--- config.mk ---
export PLATFORM = asap7
export DESIGN_NAME = ghost_renderer
export DESIGN_NICKNAME = d
export VERILOG_FILES = /design/src/rtl/ghost_renderer.sv
export SDC_FILE = /design/constraint.sdc
export NUM_CORES = 1
export LEC_CHECK = 0
export ABC_AREA = 0
export BUFFER_PORTS_ARGS = -buffer_cell BUFx2_ASAP7_75t_R
export CAP_MARGIN = 10
export CORE_UTILIZATION = 45
export CORNER = BC
export CTS_BUF_LIST = BUFx16f_ASAP7_75t_R
export CTS_CLUSTER_DIAMETER = 10
export DETAILED_ROUTE_END_ITERATION = 7
export GPL_TIMING_DRIVEN = 0
export PLACE_DENSITY_LB_ADDON = 0.12
export SLEW_MARGIN = 30
export SYNTH_ARGS = -nofsm -noshare
export SYNTH_HDL_FRONTEND = slang
export SYNTH_SLANG_ARGS = --single-unit
--- constraint.sdc ---
# times in ps, capacitances in fF
create_clock -name clk -period 420 [get_ports clk]
set_input_delay 84 -clock clk [delete_from_list [all_inputs] [get_ports clk]]
set_output_delay 84 -clock clk [all_outputs]
set_load 2 [all_outputs]
--- src/rtl/ghost_renderer.sv ---
// ghost_renderer: two-stage pipelined renderer for up to NUM_GHOSTS sprites.
// Stage 1 runs the per-ghost box test and forms the ROM addresses from the
// frame-stable shadow copies. Stage 2 reads the sprite ROMs, colours by mode,
// resolves priority and registers the pixel.
// Optional feature macro: GHOST_RENDERER_BLINK_EN (frightened-end blinking).
// Sprite image: rams_dist generates the 2-bit codes itself. Codes are
// 0 transparent, 1 body, 2 eye white, 3 pupil. The two walk frames differ only
// in which columns of the bottom row are transparent.

module rams_dist #(
  parameter int SPRITE_W = 8,
  parameter int SPRITE_H = 8,
  parameter int ADDR_W   = 7
) (
  input  logic [ADDR_W-1:0] addr_i,
  output logic [1:0]        data_o
);
  localparam int XW = $clog2(SPRITE_W);
  localparam int YW = $clog2(SPRITE_H);

  // Address layout is {frame, row, col}; returns the sprite code at that texel.
  function automatic logic [1:0] sprite_code(input logic [ADDR_W-1:0] a);
    logic [1:0] code;
    logic       frame;
    int         row;
    int         col;
    frame = a[ADDR_W-1];
    row   = 32'(a[XW +: YW]);
    col   = 32'(a[XW-1:0]);
    if (row == 32'd0 && (col == 32'd0 || col == SPRITE_W - 32'd1)) begin
      code = 2'd0;
    end else if (row == 32'd2 && (col == 32'd1 || col == SPRITE_W - 32'd3)) begin
      code = 2'd2;
    end else if (row == 32'd2 && (col == 32'd2 || col == SPRITE_W - 32'd2)) begin
      code = 2'd3;
    end else if (row == SPRITE_H - 32'd1 && a[0] == frame) begin
      code = 2'd0;
    end else begin
      code = 2'd1;
    end
    return code;
  endfunction

  assign data_o = sprite_code(addr_i);
endmodule

module ghost_renderer #(
  parameter int                       NUM_GHOSTS   = 4,
  parameter int                       COORD_W      = 9,
  parameter int                       SPRITE_W     = 8,
  parameter int                       SPRITE_H     = 8,
  parameter int                       ANIM_FRAMES  = 8,
  parameter int                       BLINK_FRAMES = 16,
  parameter logic [NUM_GHOSTS*12-1:0] GHOST_COLORS = {12'hF00, 12'hFBF, 12'h0FF, 12'hFB5},
  parameter                           GHOST_MEM_FILE = "rtl/mem/ghost_sprite.mem"
) (
  input  logic                          clk,
  input  logic                          rst,
  input  logic                          frame_start,
  input  logic [NUM_GHOSTS*COORD_W-1:0] ghost_x,
  input  logic [NUM_GHOSTS*COORD_W-1:0] ghost_y,
  input  logic [NUM_GHOSTS*2-1:0]       ghost_mode,
  input  logic                          fright_end,
  input  logic [COORD_W-1:0]            sx,
  input  logic [COORD_W-1:0]            sy,
  input  logic                          pix_valid,
  output logic [3:0]                    R,
  output logic [3:0]                    G,
  output logic [3:0]                    B,
  output logic                          hit,
  output logic [2:0]                    hit_id,
  output logic                          pix_valid_out
);
  localparam int XW     = $clog2(SPRITE_W);
  localparam int YW     = $clog2(SPRITE_H);
  localparam int ADDR_W = 1 + XW + YW;
  localparam int DW     = COORD_W + 1;
  localparam int AW     = (ANIM_FRAMES > 1) ? $clog2(ANIM_FRAMES) : 1;
  localparam logic [AW-1:0] ANIM_LAST = AW'(ANIM_FRAMES - 1);
  // The sprite image comes from rams_dist; the file name is carried for integrators.
  localparam unused_mem_file = GHOST_MEM_FILE;

  // Colour one texel for a given mode; result is {opaque, rgb}.
  function automatic logic [12:0] texel(input logic [1:0] mode, input logic [1:0] code,
                                        input logic [11:0] body, input logic blink);
    logic [12:0] t;
    t = 13'h0000;
    case (mode)
      2'b00: begin
        case (code)
          2'd1:    t = {1'b1, body};
          2'd2:    t = {1'b1, 12'hFFF};
          2'd3:    t = {1'b1, 12'h00F};
          default: t = 13'h0000;
        endcase
      end
      2'b01: begin
        case (code)
          2'd0:    t = 13'h0000;
          2'd1:    t = blink ? {1'b1, 12'hFFF} : {1'b1, 12'h22F};
          default: t = blink ? {1'b1, 12'hF00} : {1'b1, 12'hFB9};
        endcase
      end
      2'b10: begin
        case (code)
          2'd2:    t = {1'b1, 12'hFFF};
          2'd3:    t = {1'b1, 12'h00F};
          default: t = 13'h0000;
        endcase
      end
      default: t = 13'h0000;
    endcase
    return t;
  endfunction

  logic [NUM_GHOSTS*COORD_W-1:0] sh_x_q, sh_y_q;
  logic [NUM_GHOSTS*2-1:0]       sh_mode_q;
  logic [AW-1:0]                 anim_cnt_q, anim_cnt_d;
  logic                          anim_sel_q, anim_sel_d;
  logic                          blink_now_s;

  // Capture ghost state only at frame boundaries so a frame never tears
  always_ff @(posedge clk) begin
    if (!rst) begin
      sh_x_q    <= '0;
      sh_y_q    <= '0;
      sh_mode_q <= '1;
    end else if (frame_start) begin
      sh_x_q    <= ghost_x;
      sh_y_q    <= ghost_y;
      sh_mode_q <= ghost_mode;
    end
  end

  // Walk animation: toggle the ROM frame every ANIM_FRAMES video frames
  always_comb begin
    anim_cnt_d = anim_cnt_q;
    anim_sel_d = anim_sel_q;
    if (frame_start) begin
      if (anim_cnt_q == ANIM_LAST) begin
        anim_cnt_d = '0;
        anim_sel_d = ~anim_sel_q;
      end else begin
        anim_cnt_d = anim_cnt_q + AW'(1'b1);
        anim_sel_d = anim_sel_q;
      end
    end else begin
      anim_cnt_d = anim_cnt_q;
      anim_sel_d = anim_sel_q;
    end
  end

  // Animation counter registers
  always_ff @(posedge clk) begin
    if (!rst) begin
      anim_cnt_q <= '0;
      anim_sel_q <= 1'b0;
    end else begin
      anim_cnt_q <= anim_cnt_d;
      anim_sel_q <= anim_sel_d;
    end
  end

`ifdef GHOST_RENDERER_BLINK_EN
  localparam int BW = (BLINK_FRAMES > 1) ? $clog2(BLINK_FRAMES) : 1;
  localparam logic [BW-1:0] BLINK_LAST = BW'(BLINK_FRAMES - 1);
  logic [BW-1:0] blink_cnt_q, blink_cnt_d;
  logic          blink_sel_q, blink_sel_d;

  // Blink phase: toggle every BLINK_FRAMES video frames
  always_comb begin
    blink_cnt_d = blink_cnt_q;
    blink_sel_d = blink_sel_q;
    if (frame_start) begin
      if (blink_cnt_q == BLINK_LAST) begin
        blink_cnt_d = '0;
        blink_sel_d = ~blink_sel_q;
      end else begin
        blink_cnt_d = blink_cnt_q + BW'(1'b1);
        blink_sel_d = blink_sel_q;
      end
    end else begin
      blink_cnt_d = blink_cnt_q;
      blink_sel_d = blink_sel_q;
    end
  end

  // Blink counter registers
  always_ff @(posedge clk) begin
    if (!rst) begin
      blink_cnt_q <= '0;
      blink_sel_q <= 1'b0;
    end else begin
      blink_cnt_q <= blink_cnt_d;
      blink_sel_q <= blink_sel_d;
    end
  end

  assign blink_now_s = fright_end & blink_sel_q;
`else
  localparam int unused_blink_frames = BLINK_FRAMES;
  logic unused_fright_end_s;
  assign unused_fright_end_s = fright_end;
  assign blink_now_s         = 1'b0;
`endif

  logic [NUM_GHOSTS-1:0] s1_in_q, s1_in_d;
  logic [ADDR_W-1:0]     s1_addr_q [NUM_GHOSTS];
  logic [ADDR_W-1:0]     s1_addr_d [NUM_GHOSTS];
  logic [1:0]            s1_mode_q [NUM_GHOSTS];
  logic [1:0]            s1_mode_d [NUM_GHOSTS];
  logic                  s1_valid_q, s1_blink_q;

  // Box test in COORD_W+1 bits so sprites at the right/bottom edge clip instead of wrapping
  always_comb begin
    s1_in_d   = '0;
    s1_addr_d = '{default: '0};
    s1_mode_d = '{default: 2'b11};
    for (int i = 0; i < NUM_GHOSTS; i++) begin
      logic [DW-1:0] dx;
      logic [DW-1:0] dy;
      logic [1:0]    mode;
      dx   = {1'b0, sx} - {1'b0, sh_x_q[i*COORD_W +: COORD_W]};
      dy   = {1'b0, sy} - {1'b0, sh_y_q[i*COORD_W +: COORD_W]};
      mode = sh_mode_q[i*2 +: 2];
      s1_in_d[i]   = !dx[DW-1] && !dy[DW-1] && (dx < DW'(SPRITE_W)) &&
                     (dy < DW'(SPRITE_H)) && (mode != 2'b11);
      s1_addr_d[i] = {anim_sel_q, dy[YW-1:0], dx[XW-1:0]};
      s1_mode_d[i] = mode;
    end
  end

  // Stage 1 registers
  always_ff @(posedge clk) begin
    if (!rst) begin
      s1_valid_q <= 1'b0;
      s1_blink_q <= 1'b0;
      s1_in_q    <= '0;
      s1_addr_q  <= '{default: '0};
      s1_mode_q  <= '{default: 2'b11};
    end else begin
      s1_valid_q <= pix_valid;
      s1_blink_q <= blink_now_s;
      s1_in_q    <= s1_in_d;
      s1_addr_q  <= s1_addr_d;
      s1_mode_q  <= s1_mode_d;
    end
  end

  logic [1:0] code_s [NUM_GHOSTS];

  for (genvar g = 0; g < NUM_GHOSTS; g++) begin : g_rom
    rams_dist #(.SPRITE_W(SPRITE_W), .SPRITE_H(SPRITE_H), .ADDR_W(ADDR_W)) u_rom (
      .addr_i (s1_addr_q[g]),
      .data_o (code_s[g])
    );
  end

  logic [11:0] rgb_d, rgb_q;
  logic        hit_d, hit_q;
  logic [2:0]  id_d, id_q;
  logic        vout_q;

  // Priority: walk from the lowest-priority ghost up so lower indices overwrite
  always_comb begin
    rgb_d = 12'h000;
    hit_d = 1'b0;
    id_d  = 3'd0;
    for (int i = NUM_GHOSTS - 1; i >= 0; i--) begin
      logic [12:0] t;
      t = texel(s1_mode_q[i], code_s[i], GHOST_COLORS[i*12 +: 12], s1_blink_q);
      if (s1_valid_q && s1_in_q[i] && t[12]) begin
        rgb_d = t[11:0];
        hit_d = 1'b1;
        id_d  = 3'(i);
      end else begin
        rgb_d = rgb_d;
        hit_d = hit_d;
        id_d  = id_d;
      end
    end
  end

  // Stage 2 output registers
  always_ff @(posedge clk) begin
    if (!rst) begin
      rgb_q  <= 12'h000;
      hit_q  <= 1'b0;
      id_q   <= 3'd0;
      vout_q <= 1'b0;
    end else begin
      rgb_q  <= rgb_d;
      hit_q  <= hit_d;
      id_q   <= id_d;
      vout_q <= s1_valid_q;
    end
  end

  assign R             = rgb_q[11:8];
  assign G             = rgb_q[7:4];
  assign B             = rgb_q[3:0];
  assign hit           = hit_q;
  assign hit_id        = id_q;
  assign pix_valid_out = vout_q;
endmodule

# Word-level counts from Yosys, hierarchy flattened
# Index checks and enable logic that the tools add are counted.
[classes]
reduce_logical = 80
bitwise_logic = 2
n_addsub = 9
mux = 44
n_lt_le_gt_ge = 8
eq_ne = 57
[ops]
columns = ["op", "count"]
rows = [
  ["13-bit case mux with 3 select lines", 8],
  ["13-bit case mux with 2 select lines", 8],
  ["10-bit by 4-bit less-than comparator with 1-bit output, second input constant", 8],
  ["9-bit by 9-bit subtractor with 10-bit output", 8],
  ["3-bit == test, second input constant", 17],
  ["12-bit 2-to-1 mux", 4],
  ["1-bit logical AND", 40],
  ["2-bit 2-to-1 mux", 14],
  ["2-bit == test, second input constant", 12],
  ["3-bit by 2-bit == test with 1-bit output, second input constant", 8],
  ["3-bit logical NOT", 8],
  ["2-bit by 1-bit == test with 1-bit output, second input constant", 8],
  ["2-bit logical NOT", 8],
  ["3-bit by 1-bit == test with 1-bit output, second input constant", 4],
  ["1-bit logical OR", 12],
  ["1-bit 2-to-1 mux", 9],
  ["1-bit logical NOT", 8],
  ["2-bit inequality test, second input constant", 4],
  ["1-bit == test", 4],
  ["4-bit OR reduction", 1],
  ["3-bit by 1-bit adder with 3-bit output, second input constant", 1],
  ["3-bit 2-to-1 mux", 1],
  ["3-bit OR reduction", 1],
  ["1-bit inverter", 2],
  ["other kinds (2)", 2],
]
[word_totals]
regBits = 142
word_cells = 221
out_inout_bits = 17
input_bits = 103

# Logic depth before layout (Yosys ltp)
# Gate-level depths: netlist of the first run.
[logic_depth]
depth_word = 14
ltp_mapped = 14
ltp_nobuf = 13

# Modules after synthesis
# A second synthesis of the first run with hierarchy kept.
[hier_totals]
hier_cells = 977
hier_area_um2 = 129.237
[modules_own_cells]
columns = ["module", "cells_per_inst", "seq_area_each_um2", "area_per_inst_um2", "instances"]
rows = [
  ["ghost_renderer", 929, 39.366, 123.930, 1],
  ["rams_dist", 12, 0.000, 1.327, 4],
]

# Worst setup path after synthesis of the first run
# No wires, ideal clock.
[synth_timing]
kind = "input -> register"
startpoint = "input port sy[0]"
endpoint = "register s1_in_q[3]"
cell_stages = 14
t_arrival_ps = 360.9
t_required_ps = 404.6
setup_slack_ps = 43.7
setup_ps = 15.4
path_buffers = 1
cell_sequence = "BUFx6f > NOR2x1 > FAx1 > MAJx2 > AO21x1 > OA21x2 > FAx1 > OA211x2 > OA21x2 > AND4x1 > OA31x2 > AND5x1 > AND4x1 > AND5x2"
[synth_via]
elab_chain_len = 6
elab_cells_between_ends = 7
classes_between = "add/sub: 1; order compare: 1; reduce/logical: 5"
[synth_rtl]
columns = ["item", "line_no", "rtl"]
rows = [
  ["start: declaration", "65", "input logic [COORD_W-1:0] sy,"],
  ["9-bit by 9-bit subtractor with 10-bit output *", "224", "dy = {1'b0, sy} - {1'b0, sh_y_q[i*COORD_W +: COORD_W]};"],
  ["branches (longest 3 deep; another with 10-bit by 4-bit less-than comparator with 1-bit output)", "--", ""],
  ["1-bit logical AND *", "226", "s1_in_d[i] = !dx[DW-1] && !dy[DW-1] && (dx < DW'(SPRITE_W)) &&"],
  ["1-bit logical AND *", "227", "(dy < DW'(SPRITE_H)) && (mode != 2'b11);"],
  ["end signal: assignment", "244", "s1_in_q <= s1_in_d;"],
  ["end: declaration", "207", "logic [NUM_GHOSTS-1:0] s1_in_q, s1_in_d;"],
]
# Every way passes the cells marked *.
# A chain may end at the register's enable or synchronous reset.

# Worst setup path after layout of the first run
[layout_timing]
startpoint = "input port sy[1]"
endpoint = "register s1_in_q[3]"
# Same word-level chain as after synthesis.

==> out/results.md, run 1 <==
| Result | Value | Unit |
|:---|:---|:---|
| Result of the run | completed | - |
| Accumulated negative setup slack | 0 | ps |
| Nature of the critical path startpoint | input pin | - |
| Power per standard cell area | 10,800 | nW/um^2 |
| Switching portion of total power | 30.7 | % |
| Number of synthesized register bits | 135 | - |
| Count of pins on the block boundary | 120 | - |
| Clock root buffer | BUFx16f_ASAP7_75t_R | - |
| Count of cell instances traversed by the critical path | 14 | - |
| Number of cell rows | 63 | - |
| Post-synthesis average cell area | 0.132 | sq um |
| Highest signal layer in the routed design | M5 | - |
| Largest cells by area after synthesis | DFFHQNx1_ASAP7_75t_R (30%), OA211x2_ASAP7_75t_R (8.5%), NAND2x1_ASAP7_75t_R (7.7%) | - |
| Pin count of the biggest net entering global routing | 17 | - |
| Achievable Freq | 2690 | MHz |
| Initial DRT Pass Iterations | 4 | - |
| Buffers & Inverters on Critical Path | 2 | - |
| Maximum clock insertion buffer count | 2 | - |
| M2 Wirelength | 1250 | um |
| Final hold violation count | 0 | - |
| Total Power Consumption | 1650 | uW |
| Min-Delay Path Depth | 1 | - |
| Number of endpoints failing setup at the final stage | 0 | - |
| Synth Net Count | 1,121 | - |
| Height of the die | 19.2 | um |
| H-tree depth | 4 | - |
| Final HPWL from detailed placement | 2400 | um |
| Core Area | 291 | sq um |
| Share of total power in the clock network | 42.2 | % |
| Final worst-path cycle share | 88.5 | % |
| Sequential-to-total area share from yosys stat | 29.7 | % |
| Data required, critical path | 453 | ps |
| M3 layer wire length in the routed design | 1490 | um |
| Number of filler instances in the final layout | 1,527 | - |
| Synthesis-to-layout area growth | 15.4 | % |
| Portion of total power attributed to combinational logic | 23.4 | % |
| Final wirelength | 3070 | um |
| Worst clock skew | 6.31 | ps |
| Top cells by instance count after synthesis | DFFHQNx1_ASAP7_75t_R (135), NAND2x1_ASAP7_75t_R (117), OA211x2_ASAP7_75t_R (96) | - |
| RSZ-0062 raised after global routing | no | - |
| Reg2reg path depth | 13 | - |
| Setup crit end kind | register | - |
| Number of nets in the layout | 1,248 | - |
| Power Internal | 1150 | uW |
| Number of clock sinks | 135 | - |
| Post-Route Hold Slack | 37.1 | ps |
| Clock-pin slew on the worst setup and hold paths | 11 | ps |
| Tmin final | 372 | ps |
| Warnings from Yosys | 1 | - |
| Count of port buffers added during placement | 108 | - |
| Cell breakdown of the critical path | BUFx2, INVx1, FAx1, MAJx2, AO21x1, OA21x2, FAx1, OA211x2, OA21x2, AND4x1, OA31x2, AND5x1, AND4x1, AND5x2 | - |
| Leakage power | 0.101 | uW |
| Area of the multi-input gates | 84.0 | sq um |
| Most frequently used flop master after synthesis | DFFHQNx1_ASAP7_75t_R | - |
| Via/cell ratio | 7.59 | - |
| Wire length on M4 | 232 | um |
| CTS hold repair buffers | 0 | - |
| Count of unresolved DRC violations after routing | 0 | - |
| Clock latency on the worst-skew pair | 49 | ps |
| Slowest library cell on the worst path | FAx1_ASAP7_75t_R | - |
| Cell area after synthesis | 132 | sq um |
| Relative slew slack | 78.0 | % |
| Total of max-cap violations | 0 | - |
| Via count of the first global-routing pass | 8,742 | - |
| Fraction of layout cells with a size suffix above 1 | 49.6 | % |
| Share of synthesized flip-flops with an asynchronous set or reset | 0 | % |
| Number of buffers created by CTS | 17 | - |
| Wire length of the first global-routing pass | 4680 | um |
| Path type of the worst setup path | input pin to register | - |
| Actual slew at the worst max-slew pin | 70.4 | ps |
| CP top delay family | simple AND/OR/NAND/NOR gates | - |
| Largest fanout on the critical path | 7 | - |
| Final ANT Viol Nets | 0 | - |
| Number of max-slew violations in the final report | 0 | - |
| Delay of the slowest critical-path stage | 28 | ps |
| Number of design-rule violations left by the first detailed-router iteration | 250 | - |
| Part of the power in registers | 34.3 | % |
| P_sw | 508 | uW |
| Worst hold-check path type | register to register | - |
| Final core utilization | 52.5 | % |
| Worst voltage drop across the vdd grid | 0.00561 | V |
| Top-area cell type share of the netlist area | 29.7 | % |
| Grt total ovfl | 0 | - |
| Die footprint | 367 | sq um |
| Count of vias placed by the detailed router | 9,635 | - |
| Post-cts repair resize count | 0 | - |
| Flip-flop and latch area | 39.4 | sq um |
| Most instantiated library cell after synthesis | DFFHQNx1_ASAP7_75t_R | - |
| Cell count after synthesis | 1,003 | - |
| Yosys top cell by area | DFFHQNx1_ASAP7_75t_R | - |
| Count of antenna diodes in the layout | 0 | - |
| Die outline width | 19.2 | um |
| Cell variety after synth | 42 | - |
| CTS tree | built | - |
| Fin cells | 1,269 | - |
| Average wire per cell in the routed design | 2.42 | um |
| Data arrival, critical path | 405 | ps |
| Global router's overall resource usage | 10.3 | % |
| Number of cells after detailed placement | 1,237 | - |
| Setup fix buffers added after clock tree synthesis | 0 | - |
| Initial core utilization | 45.5 | % |
| Gp weighted congestion | 0.614 | - |
[power groups by stage]
stage | Combinational, uW | Clock (uW) | Sequential (uW)
2_1_floorplan | 332 | 0 | 572
3_3_place_gp | 385 | 0 | 580
3_5_place_dp | 386 | 0 | 581
4_1_cts | 388 | 704 | 568
5_1_grt | 403 | 722 | 570
6_report | 387 | 698 | 568
[stage by stage]
step           worst slack [ps]  instance area, sq um
6_report                   48.2                   153
5_1_grt                    45.8                   153
4_1_cts                    53.4                   153
3_5_place_dp               3.39                   144
3_3_place_gp               3.05                   144
2_1_floorplan              43.7                   132
[area by class of cell]
type	count	area share [%]
timing repair buffer	108	5.15
multi-input combinational	724	55.0
inverter	73	2.09
sequential	135	25.8
clock inverter	15	2.21
tap	126	2.40
clock buffer	17	3.57
tie	1	0.0286
buffer	70	3.81
[state kept, by name, indices dropped and copies added (netlist names)]
name	flops
sh_mode_q	8
hit	1
s1_in_q	4
s1_addr_q	25
sh_x_q	36
s1_mode_q	8
rgb_q	9
anim_cnt_q	3
s1_valid_q	1
anim_sel_q	1
sh_y_q	36
hit_id	2
pix_valid_out	1
[placed cells by master, fill, tap and decap left out, types with 13 or more instances in the layout]
master,count
DFFHQNx1_ASAP7_75t_R,135
OR3x1_ASAP7_75t_R,19
OR2x2_ASAP7_75t_R,30
BUFx16f_ASAP7_75t_R,17
OA21x2_ASAP7_75t_R,27
AND2x2_ASAP7_75t_R,58
OR4x1_ASAP7_75t_R,13
XOR2x2_ASAP7_75t_R,44
AND4x1_ASAP7_75t_R,18
MAJx2_ASAP7_75t_R,24
INVx1_ASAP7_75t_R,73
OA211x2_ASAP7_75t_R,96
XNOR2x2_ASAP7_75t_R,52
BUFx2_ASAP7_75t_R,161
NOR2x1_ASAP7_75t_R,25
AND3x1_ASAP7_75t_R,27
AO22x1_ASAP7_75t_R,21
OAI21x1_ASAP7_75t_R,18
AO21x1_ASAP7_75t_R,35
FAx1_ASAP7_75t_R,15
NAND2x1_ASAP7_75t_R,117
[routing by layer]
layer  track usage (%)  vias up
M7                   0        -
M6                   0        0
M5                2.90        0
M3                20.5      469
M1                   -     3723
M2                24.2     5361
M4                2.38       82
[cell families (layout without fill, tap and decap cells)]
logic type	count (synthesis)	in the layout	share of synthesized area (%)
buffers and inverters	143	283	6.80
adder cells (fa/ha/maj)	39	39	4.69
AND/OR/NAND/NOR	325	325	22.7
flip-flops	135	135	29.7
other	1	1	0.0330
XOR/XNOR	102	102	12.4
AO/OA/AOI/OAI	258	258	23.7
[worst paths after layout]
path	slack, ps	endpoint	start
hold / removal	37	s1_mode_q[4]	sh_mode_q[2]
setup reg to reg	58	s1_in_q[3]	sh_y_q[27]
hold reg to reg	37	s1_mode_q[4]	sh_mode_q[2]
setup / recovery	48	s1_in_q[3]	sy[1]
No activity file was read; power rests on OpenSTA's default activity.
==> run 2: changes to the inputs <==
--- a/config.mk
+++ b/config.mk
@@ -5,12 +5,12 @@
 export SDC_FILE = /design/constraint.sdc
 export NUM_CORES = 1
 export LEC_CHECK = 0
-export ABC_AREA = 0
+export ABC_AREA = 1
 export BUFFER_PORTS_ARGS = -buffer_cell BUFx2_ASAP7_75t_R
 export CAP_MARGIN = 10
-export CORE_UTILIZATION = 45
+export CORE_UTILIZATION = 60
 export CORNER = BC
-export CTS_BUF_LIST = BUFx16f_ASAP7_75t_R
+export CTS_BUF_LIST = BUFx8_ASAP7_75t_R
 export CTS_CLUSTER_DIAMETER = 10
 export DETAILED_ROUTE_END_ITERATION = 7
 export GPL_TIMING_DRIVEN = 0
==> run 2 against run 1 <==
Final cell count is 9.1% higher. Clock skew shrank 1.6 ps. Utilization up 16 points. Critical path type unchanged. Largest cell class unchanged.
==> out/results.md, run 2 <==
| Result | Value | Unit | vs previous |
|:---|:---|:---|:---|
| Result of the run | completed | - | unchanged |
| Portion of total power attributed to combinational logic | 29.9 | % | was 23.4% |
| Accumulated negative setup slack | 0 | ps | unchanged |
| Post-synthesis average cell area | 0.123 | sq um | was 0.132 sq um |
| Top-area cell type share of the netlist area | 28.2 | % | was 29.7% |
| Number of buffers created by CTS | 17 | - | unchanged |
| Most instantiated library cell after synthesis | NAND2x1_ASAP7_75t_R | - | was DFFHQNx1_ASAP7_75t_R |
| M3 layer wire length in the routed design | 1470 | um | was 1490 um |
| Number of max-slew violations in the final report | 0 | - | unchanged |
| Number of synthesized register bits | 135 | - | unchanged |
| Fraction of layout cells with a size suffix above 1 | 40.6 | % | was 49.6% |
| Final wirelength | 2830 | um | was 3070 um |
| Number of cells after detailed placement | 1,353 | - | was 1,237 |
| Pin count of the biggest net entering global routing | 17 | - | unchanged |
| Worst hold-check path type | register to register | - | unchanged |
| Final hold violation count | 0 | - | unchanged |
| Clock latency on the worst-skew pair | 50 | ps | was 49 ps |
| Synthesis-to-layout area growth | 11.9 | % | was 15.4% |
| Clock root buffer | BUFx8_ASAP7_75t_R | - | was BUFx16f_ASAP7_75t_R |
| Maximum clock insertion buffer count | 2 | - | unchanged |
| Delay of the slowest critical-path stage | 39 | ps | was 28 ps |
| Grt total ovfl | 0 | - | unchanged |
| Tmin final | 317 | ps | was 372 ps |
| Number of clock sinks | 135 | - | unchanged |
| Cell breakdown of the critical path | BUFx2, INVx2, AO21x1, AOI21x1, FAx1, INVx1, FAx1, NAND2x1, NOR2x1, AND3x1, NAND2x1, NOR2x1, NAND3x1, NOR3x1, NAND3x1, NOR3x2 | - | was BUFx2, INVx1, FAx1, MAJx2, AO21x1, OA21x2, FAx1, OA211x2, OA21x2, AND4x1, OA31x2, AND5x1, AND4x1, AND5x2 |
| Data required, critical path | 463 | ps | was 453 ps |
| Post-cts repair resize count | 0 | - | unchanged |
| Part of the power in registers | 38.5 | % | was 34.3% |
| Count of port buffers added during placement | 102 | - | was 108 |
| Power per standard cell area | 9220 | nW/um^2 | was 10,800 nW/um^2 |
| Total of max-cap violations | 0 | - | unchanged |
| Count of pins on the block boundary | 120 | - | unchanged |
| Reg-to-Reg Start | sh_y_q[19] | - | was sh_y_q[27] |
| CP top delay family | simple AND/OR/NAND/NOR gates | - | unchanged |
| Via/cell ratio | 6.89 | - | was 7.59 |
| Share of total power in the clock network | 31.6 | % | was 42.2% |
| Data arrival, critical path | 360 | ps | was 405 ps |
| P_sw | 499 | uW | was 508 uW |
| CTS tree | built | - | unchanged |
| Height of the die | 17.2 | um | was 19.2 um |
| Setup fix buffers added after clock tree synthesis | 0 | - | unchanged |
| Cell variety after synth | 43 | - | was 42 |
| Placed instance area | 150 | sq um | was 144 sq um |
| Final HPWL from detailed placement | 2280 | um | was 2400 um |
| Buffers & Inverters on Critical Path | 3 | - | was 2 |
| Final instance area | 156 | sq um | was 153 sq um |
| Most frequently used flop master after synthesis | DFFHQNx1_ASAP7_75t_R | - | unchanged |
| Largest fanout on the critical path | 5 | - | was 7 |
| Yosys top cell by area | DFFHQNx1_ASAP7_75t_R | - | unchanged |
| Synth Net Count | 1,257 | - | was 1,121 |
| Core Area | 229 | sq um | was 291 sq um |
| Actual slew at the worst max-slew pin | 57.8 | ps | was 70.4 ps |
| Path type of the worst setup path | input pin to register | - | unchanged |
| Count of antenna diodes in the layout | 0 | - | unchanged |
| Share of synthesized flip-flops with an asynchronous set or reset | 0 | % | unchanged |
| Worst setup path startpoint | sy[1] | - | unchanged |
| Average wire per cell in the routed design | 2.05 | um | was 2.42 um |
| Via count of the first global-routing pass | 9,143 | - | was 8,742 |
| Wire length of the first global-routing pass | 4470 | um | was 4680 um |
| Regs by FF count | sh_x_q x36, sh_y_q x36, s1_addr_q x25 | - | unchanged |
| Final ANT Viol Nets | 0 | - | unchanged |
| Number of design-rule violations left by the first detailed-router iteration | 127 | - | was 250 |
| Power Internal | 940 | uW | was 1150 uW |
| Number of nets in the layout | 1,378 | - | was 1,248 |
| Achievable Freq | 3160 | MHz | was 2690 MHz |
| Worst slack at placement | 50.0 | ps | was 3.39 ps |
| Worst clock skew | 4.69 | ps | was 6.31 ps |
| Nature of the critical path startpoint | input pin | - | unchanged |
| Warnings from Yosys | 1 | - | unchanged |
| Setup crit end kind | register | - | unchanged |
| CTS hold repair buffers | 0 | - | unchanged |
| Initial DRT Pass Iterations | 4 | - | unchanged |
| Most frequent cells in the layout | NAND2x1_ASAP7_75t_R (153), BUFx2_ASAP7_75t_R (139), INVx1_ASAP7_75t_R (138) | - | was BUFx2_ASAP7_75t_R (161), DFFHQNx1_ASAP7_75t_R (135), NAND2x1_ASAP7_75t_R (117) |
| Cell count after synthesis | 1,139 | - | was 1,003 |
| Worst voltage drop across the vdd grid | 0.00278 | V | was 0.00561 V |
| Slowest library cell on the worst path | FAx1_ASAP7_75t_R | - | unchanged |
| Number of cell rows | 56 | - | was 63 |
| Top cells by instance count after synthesis | NAND2x1_ASAP7_75t_R (153), INVx1_ASAP7_75t_R (138), DFFHQNx1_ASAP7_75t_R (135) | - | was DFFHQNx1_ASAP7_75t_R (135), NAND2x1_ASAP7_75t_R (117), OA211x2_ASAP7_75t_R (96) |
| Final core utilization | 68.0 | % | was 52.5% |
| Clock-pin slew on the worst setup and hold paths | 14 | ps | was 11 ps |
| Number of endpoints failing setup at the final stage | 0 | - | unchanged |
| Source of the worst hold timing path | sh_mode_q[7] | - | was sh_mode_q[2] |
| Global router's overall resource usage | 11.9 | % | was 10.3% |
| Leakage power | 0.101 | uW | about the same |
| Crit path setup slack, layout | 103 | ps | was 48.2 ps |
| Die outline width | 17.2 | um | was 19.2 um |
| Wire length on M4 | 205 | um | was 232 um |
| RSZ-0062 raised after global routing | no | - | unchanged |
| Gp weighted congestion | 0.612 | - | was 0.614 |
| M2 Wirelength | 1070 | um | was 1250 um |
| Most frequent standard cell in the layout excluding fill and tap cells | NAND2x1_ASAP7_75t_R | - | was BUFx2_ASAP7_75t_R |
| Fin cells | 1,385 | - | was 1,269 |
| Count of unresolved DRC violations after routing | 0 | - | unchanged |
| Count of vias placed by the detailed router | 9,546 | - | was 9,635 |
| Sequential-to-total area share from yosys stat | 28.2 | % | was 29.7% |
| Largest cells by area after synthesis | DFFHQNx1_ASAP7_75t_R (28%), NAND2x1_ASAP7_75t_R (9.6%), OA21x2_ASAP7_75t_R (7.5%) | - | was DFFHQNx1_ASAP7_75t_R (30%), OA211x2_ASAP7_75t_R (8.5%), NAND2x1_ASAP7_75t_R (7.7%) |
| Final worst-path cycle share | 75.4 | % | was 88.5% |
| H-tree depth | 4 | - | unchanged |
| Die footprint | 298 | sq um | was 367 sq um |
| Initial core utilization | 60.8 | % | was 45.5% |
| Switching portion of total power | 34.7 | % | was 30.7% |
| Cell area after synthesis | 140 | sq um | was 132 sq um |
| Relative slew slack | 81.9 | % | was 78.0% |
==> run 2: power by group through the flow <==
stage,combinational [uW],clock [uW],sequential (uW)
after floorplan,375,0,565
after global placement,427,0,569
after detailed placement,429,0,569
after CTS,431,458,554
after global routing,448,473,556
final,431,455,554
==> run 2: cell type report <==
| class | count | area [sq um] |
|---|---|---|
| clock inverters | 15 | 2.89 |
| fillers | 1307 | 73.3 |
| multi-input cells | 796 | 88.3 |
| clock buffers | 17 | 2.97 |
| plain buffers | 53 | 4.71 |
| flip-flops and latches | 135 | 39.4 |
| tie cells | 1 | 0.0437 |
| well taps | 112 | 3.27 |
| inverters | 154 | 7.13 |
| repair buffers | 102 | 7.44 |
==> run 2: cell families (layout without fill, tap and decap cells) <==
group	count (synthesis)	in the layout	share of synthesized area, %
AND/OR/NAND/NOR	394	394	28.2
AO/OA/AOI/OAI	307	307	23.8
buffers and inverters	207	341	8.48
flip-flops	135	135	28.2
XOR/XNOR	70	70	8.15
adder cells (fa/ha/maj)	25	25	3.13
other	1	1	0.0313
==> run 2: final timing paths <==
| path | to | cells past startpoint | slack [ps] |
|---|---|---|---|
| setup / recovery | s1_in_q[2] | 16 | 103 |
| hold / removal | s1_mode_q[1] | 1 | 37 |
| setup reg to reg | s1_in_q[2] | 15 | 114 |
| hold reg to reg | s1_mode_q[1] | 1 | 37 |
==> run 2: routing by layer <==
layer  track usage (%)  part of all wire [%]  vias to the layer above
M2                25.6                    38                     5170
M3                25.8                    52                      425
M1                   -                     -                     3853
M6                   0                     0                        0
M4                2.68                   7.2                       98
M5                3.23                   3.2                        0
M7                   0                     0                        -
==> run 2: metrics by stage <==
stage | power [uW] | hold slack, ps
after detailed placement | 998 | 37.0
final | 1440 | 36.6
after CTS | 1440 | 36.7
after global placement | 995 | 37.1
after global routing | 1480 | 37.5
after floorplan | 940 | 34.8
==> run 3: changes to the inputs <==
--- a/config.mk
+++ b/config.mk
@@ -5,7 +5,7 @@
 export SDC_FILE = /design/constraint.sdc
 export NUM_CORES = 1
 export LEC_CHECK = 0
-export ABC_AREA = 1
+export ABC_AREA = 0
 export BUFFER_PORTS_ARGS = -buffer_cell BUFx2_ASAP7_75t_R
 export CAP_MARGIN = 10
 export CORE_UTILIZATION = 60
==> constraint.sdc (replaced) <==
# times in ps, capacitances in fF
create_clock -name clk -period 316 [get_ports clk]
set_input_delay 63.2 -clock clk [delete_from_list [all_inputs] [get_ports clk]]
set_output_delay 63.2 -clock clk [all_outputs]
set_load 2 [all_outputs]
==> run 3 against run 2 <==
Clock skew is 0.59 ps lower. Count of clock-buffer cells in the layout is 3 higher. Global-route usage is 0.25 points higher. Total power up 28%. The run now ends with negative setup slack unresolved. Worst setup slack worse by 120 ps. Sequential power up 36%. Die area down 4.5%.
==> out/results.md, run 3 (synthesis gave the netlist of run 1 again) <==
| Result | Value | Unit | vs previous |
|:---|:---|:---|:---|
| Fraction of layout cells with a size suffix above 1 | 50.7 | % | was 40.6% |
| Height of the die | 16.9 | um | was 17.2 um |
| Last element of the critical path | s1_in_q[3] | - | was s1_in_q[2] |
| Count of pins on the block boundary | 120 | - | unchanged |
| Worst slack at placement | -74.9 | ps | was 50.0 ps |
| Data required, critical path | 353 | ps | was 463 ps |
| Total Power Consumption | 1850 | uW | was 1440 uW |
| Final wirelength | 2830 | um | about the same |
| Average wire per cell in the routed design | 2.24 | um | was 2.05 um |
| Clock latency on the worst-skew pair | 49 | ps | was 50 ps |
| Synthesis-to-layout area growth | 12.9 | % | was 11.9% |
| Crit path setup slack, layout | -20.2 | ps | was 103 ps |
| Most frequent cells in the layout | BUFx2_ASAP7_75t_R (161), DFFHQNx1_ASAP7_75t_R (132), NAND2x1_ASAP7_75t_R (117) | - | was NAND2x1_ASAP7_75t_R (153), BUFx2_ASAP7_75t_R (139), INVx1_ASAP7_75t_R (138) |
| Initial core utilization | 61.4 | % | was 60.8% |
| Reg2reg path depth | 13 | - | was 15 |
| Regs by FF count | sh_x_q x36, sh_y_q x36, s1_addr_q x25 | - | unchanged |
| Post-Route Hold Slack | 26.6 | ps | was 36.6 ps |
| Wire length on M4 | 291 | um | was 205 um |
| Count of vias placed by the detailed router | 9,607 | - | was 9,546 |
| Final worst-path cycle share | 106 | % |  |
| Most frequent standard cell in the layout excluding fill and tap cells | BUFx2_ASAP7_75t_R | - | was NAND2x1_ASAP7_75t_R |
| Count of port buffers added during placement | 108 | - | was 102 |
| Number of cells after detailed placement | 1,219 | - | was 1,353 |
| Clock root buffer | BUFx8_ASAP7_75t_R | - | unchanged |
| Total of max-cap violations | 0 | - | unchanged |
| Wire length of the first global-routing pass | 4350 | um | was 4470 um |
| Number of max-slew violations in the final report | 0 | - | unchanged |
| Final HPWL from detailed placement | 2250 | um | was 2280 um |
| CTS hold repair buffers | 0 | - | unchanged |
| Final core utilization | 69.3 | % | was 68.0% |
| Die outline width | 16.9 | um | was 17.2 um |
| Worst voltage drop across the vdd grid | 0.00469 | V | was 0.00278 V |
| Worst setup path startpoint | sy[1] | - | unchanged |
| Violated checks | negative setup slack | - |  |
| Final ANT Viol Nets | 0 | - | unchanged |
| CTS tree | built | - | unchanged |
| Nature of the critical path startpoint | input pin | - | unchanged |
| Worst clock skew | 4.10 | ps | was 4.69 ps |
| Count of unresolved DRC violations after routing | 0 | - | unchanged |
| Data arrival, critical path | 373 | ps | was 360 ps |
| Relative slew slack | 80.4 | % | was 81.9% |
| Highest signal layer in the routed design | M5 | - | unchanged |
| Pin count of the biggest net entering global routing | 17 | - | unchanged |
| Initial DRT Pass Iterations | 4 | - | unchanged |
| Via count of the first global-routing pass | 8,812 | - | was 9,143 |
| Power per standard cell area | 12,400 | nW/um^2 | was 9220 nW/um^2 |
| Worst hold-check path type | input pin to register | - | was register to register |
| Fin cells | 1,261 | - | was 1,385 |
| Result of the run | finished, violations left | - | was completed |
| M3 layer wire length in the routed design | 1430 | um | was 1470 um |
| Number of nets in the layout | 1,259 | - | was 1,378 |
| Via/cell ratio | 7.62 | - | was 6.89 |
| Global router's overall resource usage | 12.1 | % | was 11.9% |
| Tmin final | 336 | ps |  |
| Clock-pin slew on the worst setup and hold paths | 12 | ps | was 14 ps |
| Achievable Freq | 2970 | MHz |  |
| Actual slew at the worst max-slew pin | 62.6 | ps | was 57.8 ps |
| Final hold violation count | 0 | - | unchanged |
| Number of clock sinks | 135 | - | unchanged |
| RSZ-0062 raised after global routing | yes | - | was no |
| Reg-to-Reg Start | sh_y_q[27] | - | was sh_y_q[19] |
| Count of antenna diodes in the layout | 0 | - | unchanged |
| Core Area | 216 | sq um | was 229 sq um |
| Setup crit end kind | register | - | unchanged |
| Crit Reg-Reg Endpoint | s1_in_q[3] | - | was s1_in_q[2] |
| M2 Wirelength | 1020 | um | was 1070 um |
| Die footprint | 284 | sq um | was 298 sq um |
| H-tree depth | 4 | - | unchanged |
| Number of design-rule violations left by the first detailed-router iteration | 236 | - | was 127 |
| Number of endpoints failing setup at the final stage | 1 | - | was 0 |
| Number of buffers created by CTS | 17 | - | unchanged |
| Internal reg-to-reg setup slack | -20 | ps | was 114 ps |
| Largest fanout on the critical path | 7 | - | was 5 |
| Path type of the worst setup path | input pin to register | - | unchanged |
| Gp weighted congestion | 0.603 | - | was 0.612 |
| Leakage power | 0.0996 | uW | was 0.101 uW |
| Maximum clock insertion buffer count | 2 | - | unchanged |
| Number of cell rows | 54 | - | was 56 |
| Grt total ovfl | 0 | - | unchanged |
==> run 3: cell types whose count changed in the layout (fill, tap and decap cells not counted), sizes merged, moves of 18 or more <==
cell   before  now
OA21      103   27
AO22        1   22
AND4        0   18
BUF       172  209
OR2         9   30
NAND2     168  117
AOI21      48    5
NOR2       90   25
XNOR2      27   54
OA211      39   96
INV       163   84
OAI21      51   18
AO21       53   35
==> run 3: how the worst min path moves through the flow <==
stage            startpoint            to  slack (ps)  cells past startpoint
2_1_floorplan  sh_mode_q[3]  s1_mode_q[5]          35                      1
3_3_place_gp   sh_mode_q[2]  s1_mode_q[4]          36                      1
3_5_place_dp   sh_mode_q[3]  s1_mode_q[5]          37                      1
4_1_cts           pix_valid    s1_valid_q          25                      2
5_1_grt           pix_valid    s1_valid_q          23                      2
6_report          pix_valid    s1_valid_q          27                      2
==> run 3: cell type report <==
type / instances / area (sq um)
Buffer: 70 / 5.93
Clock buffer: 20 / 3.50
Clock inverter: 11 / 0.919
Fill cell: 1134 / 66.1
Inverter: 73 / 3.21
Multi-Input combinational cell: 724 / 84.6
Sequential cell: 135 / 39.4
Tap cell: 108 / 3.15
Tie cell: 1 / 0.0437
Timing Repair Buffer: 119 / 8.84
==> run 3: repair_timing <==
action	4_1_cts	5_1_grt
resized for setup	3	4
setup endpoints to repair	3	3
setup buffers	6	5
pin swaps	3	10
==> run 3: routing by layer <==
layer	vias to the layer above	global-route usage (%)
M6	0	0
M5	0	3.04
M2	5214	27.1
M1	3747	-
M4	86	3.19
M7	-	0
M3	560	25.3
==> run 3: power breakdown <==
part | leakage (uW) | internal (uW) | total, uW | switching, uW
Clock | 0.00371 | 304 | 575 | 270
Combinational | 0.0745 | 300 | 524 | 224
Sequential | 0.0213 | 691 | 752 | 60.4
Total | 0.0996 | 1300 | 1850 | 554
==> run 3: metrics by stage <==
step,instance area [sq um],setup TNS [ps]
5_1_grt,150,-28.7
6_report,150,-20.2
4_1_cts,149,-20.2
3_3_place_gp,144,-187
3_5_place_dp,144,-191
2_1_floorplan,133,-46.4
==> run 3: critical path, stage by stage <==
cell	delay, ps
BUFx2_ASAP7_75t_R	21
INVx1_ASAP7_75t_R	20
FAx1_ASAP7_75t_R	27
MAJx2_ASAP7_75t_R	22
AO21x1_ASAP7_75t_R	14
OA21x2_ASAP7_75t_R	19
FAx1_ASAP7_75t_R	28
OA211x2_ASAP7_75t_R	24
OA21x2_ASAP7_75t_R	17
AND4x1_ASAP7_75t_R	21
OA31x2_ASAP7_75t_R	21
AND5x1_ASAP7_75t_R	26
AND4x1_ASAP7_75t_R	23
AND5x2_ASAP7_75t_R	24
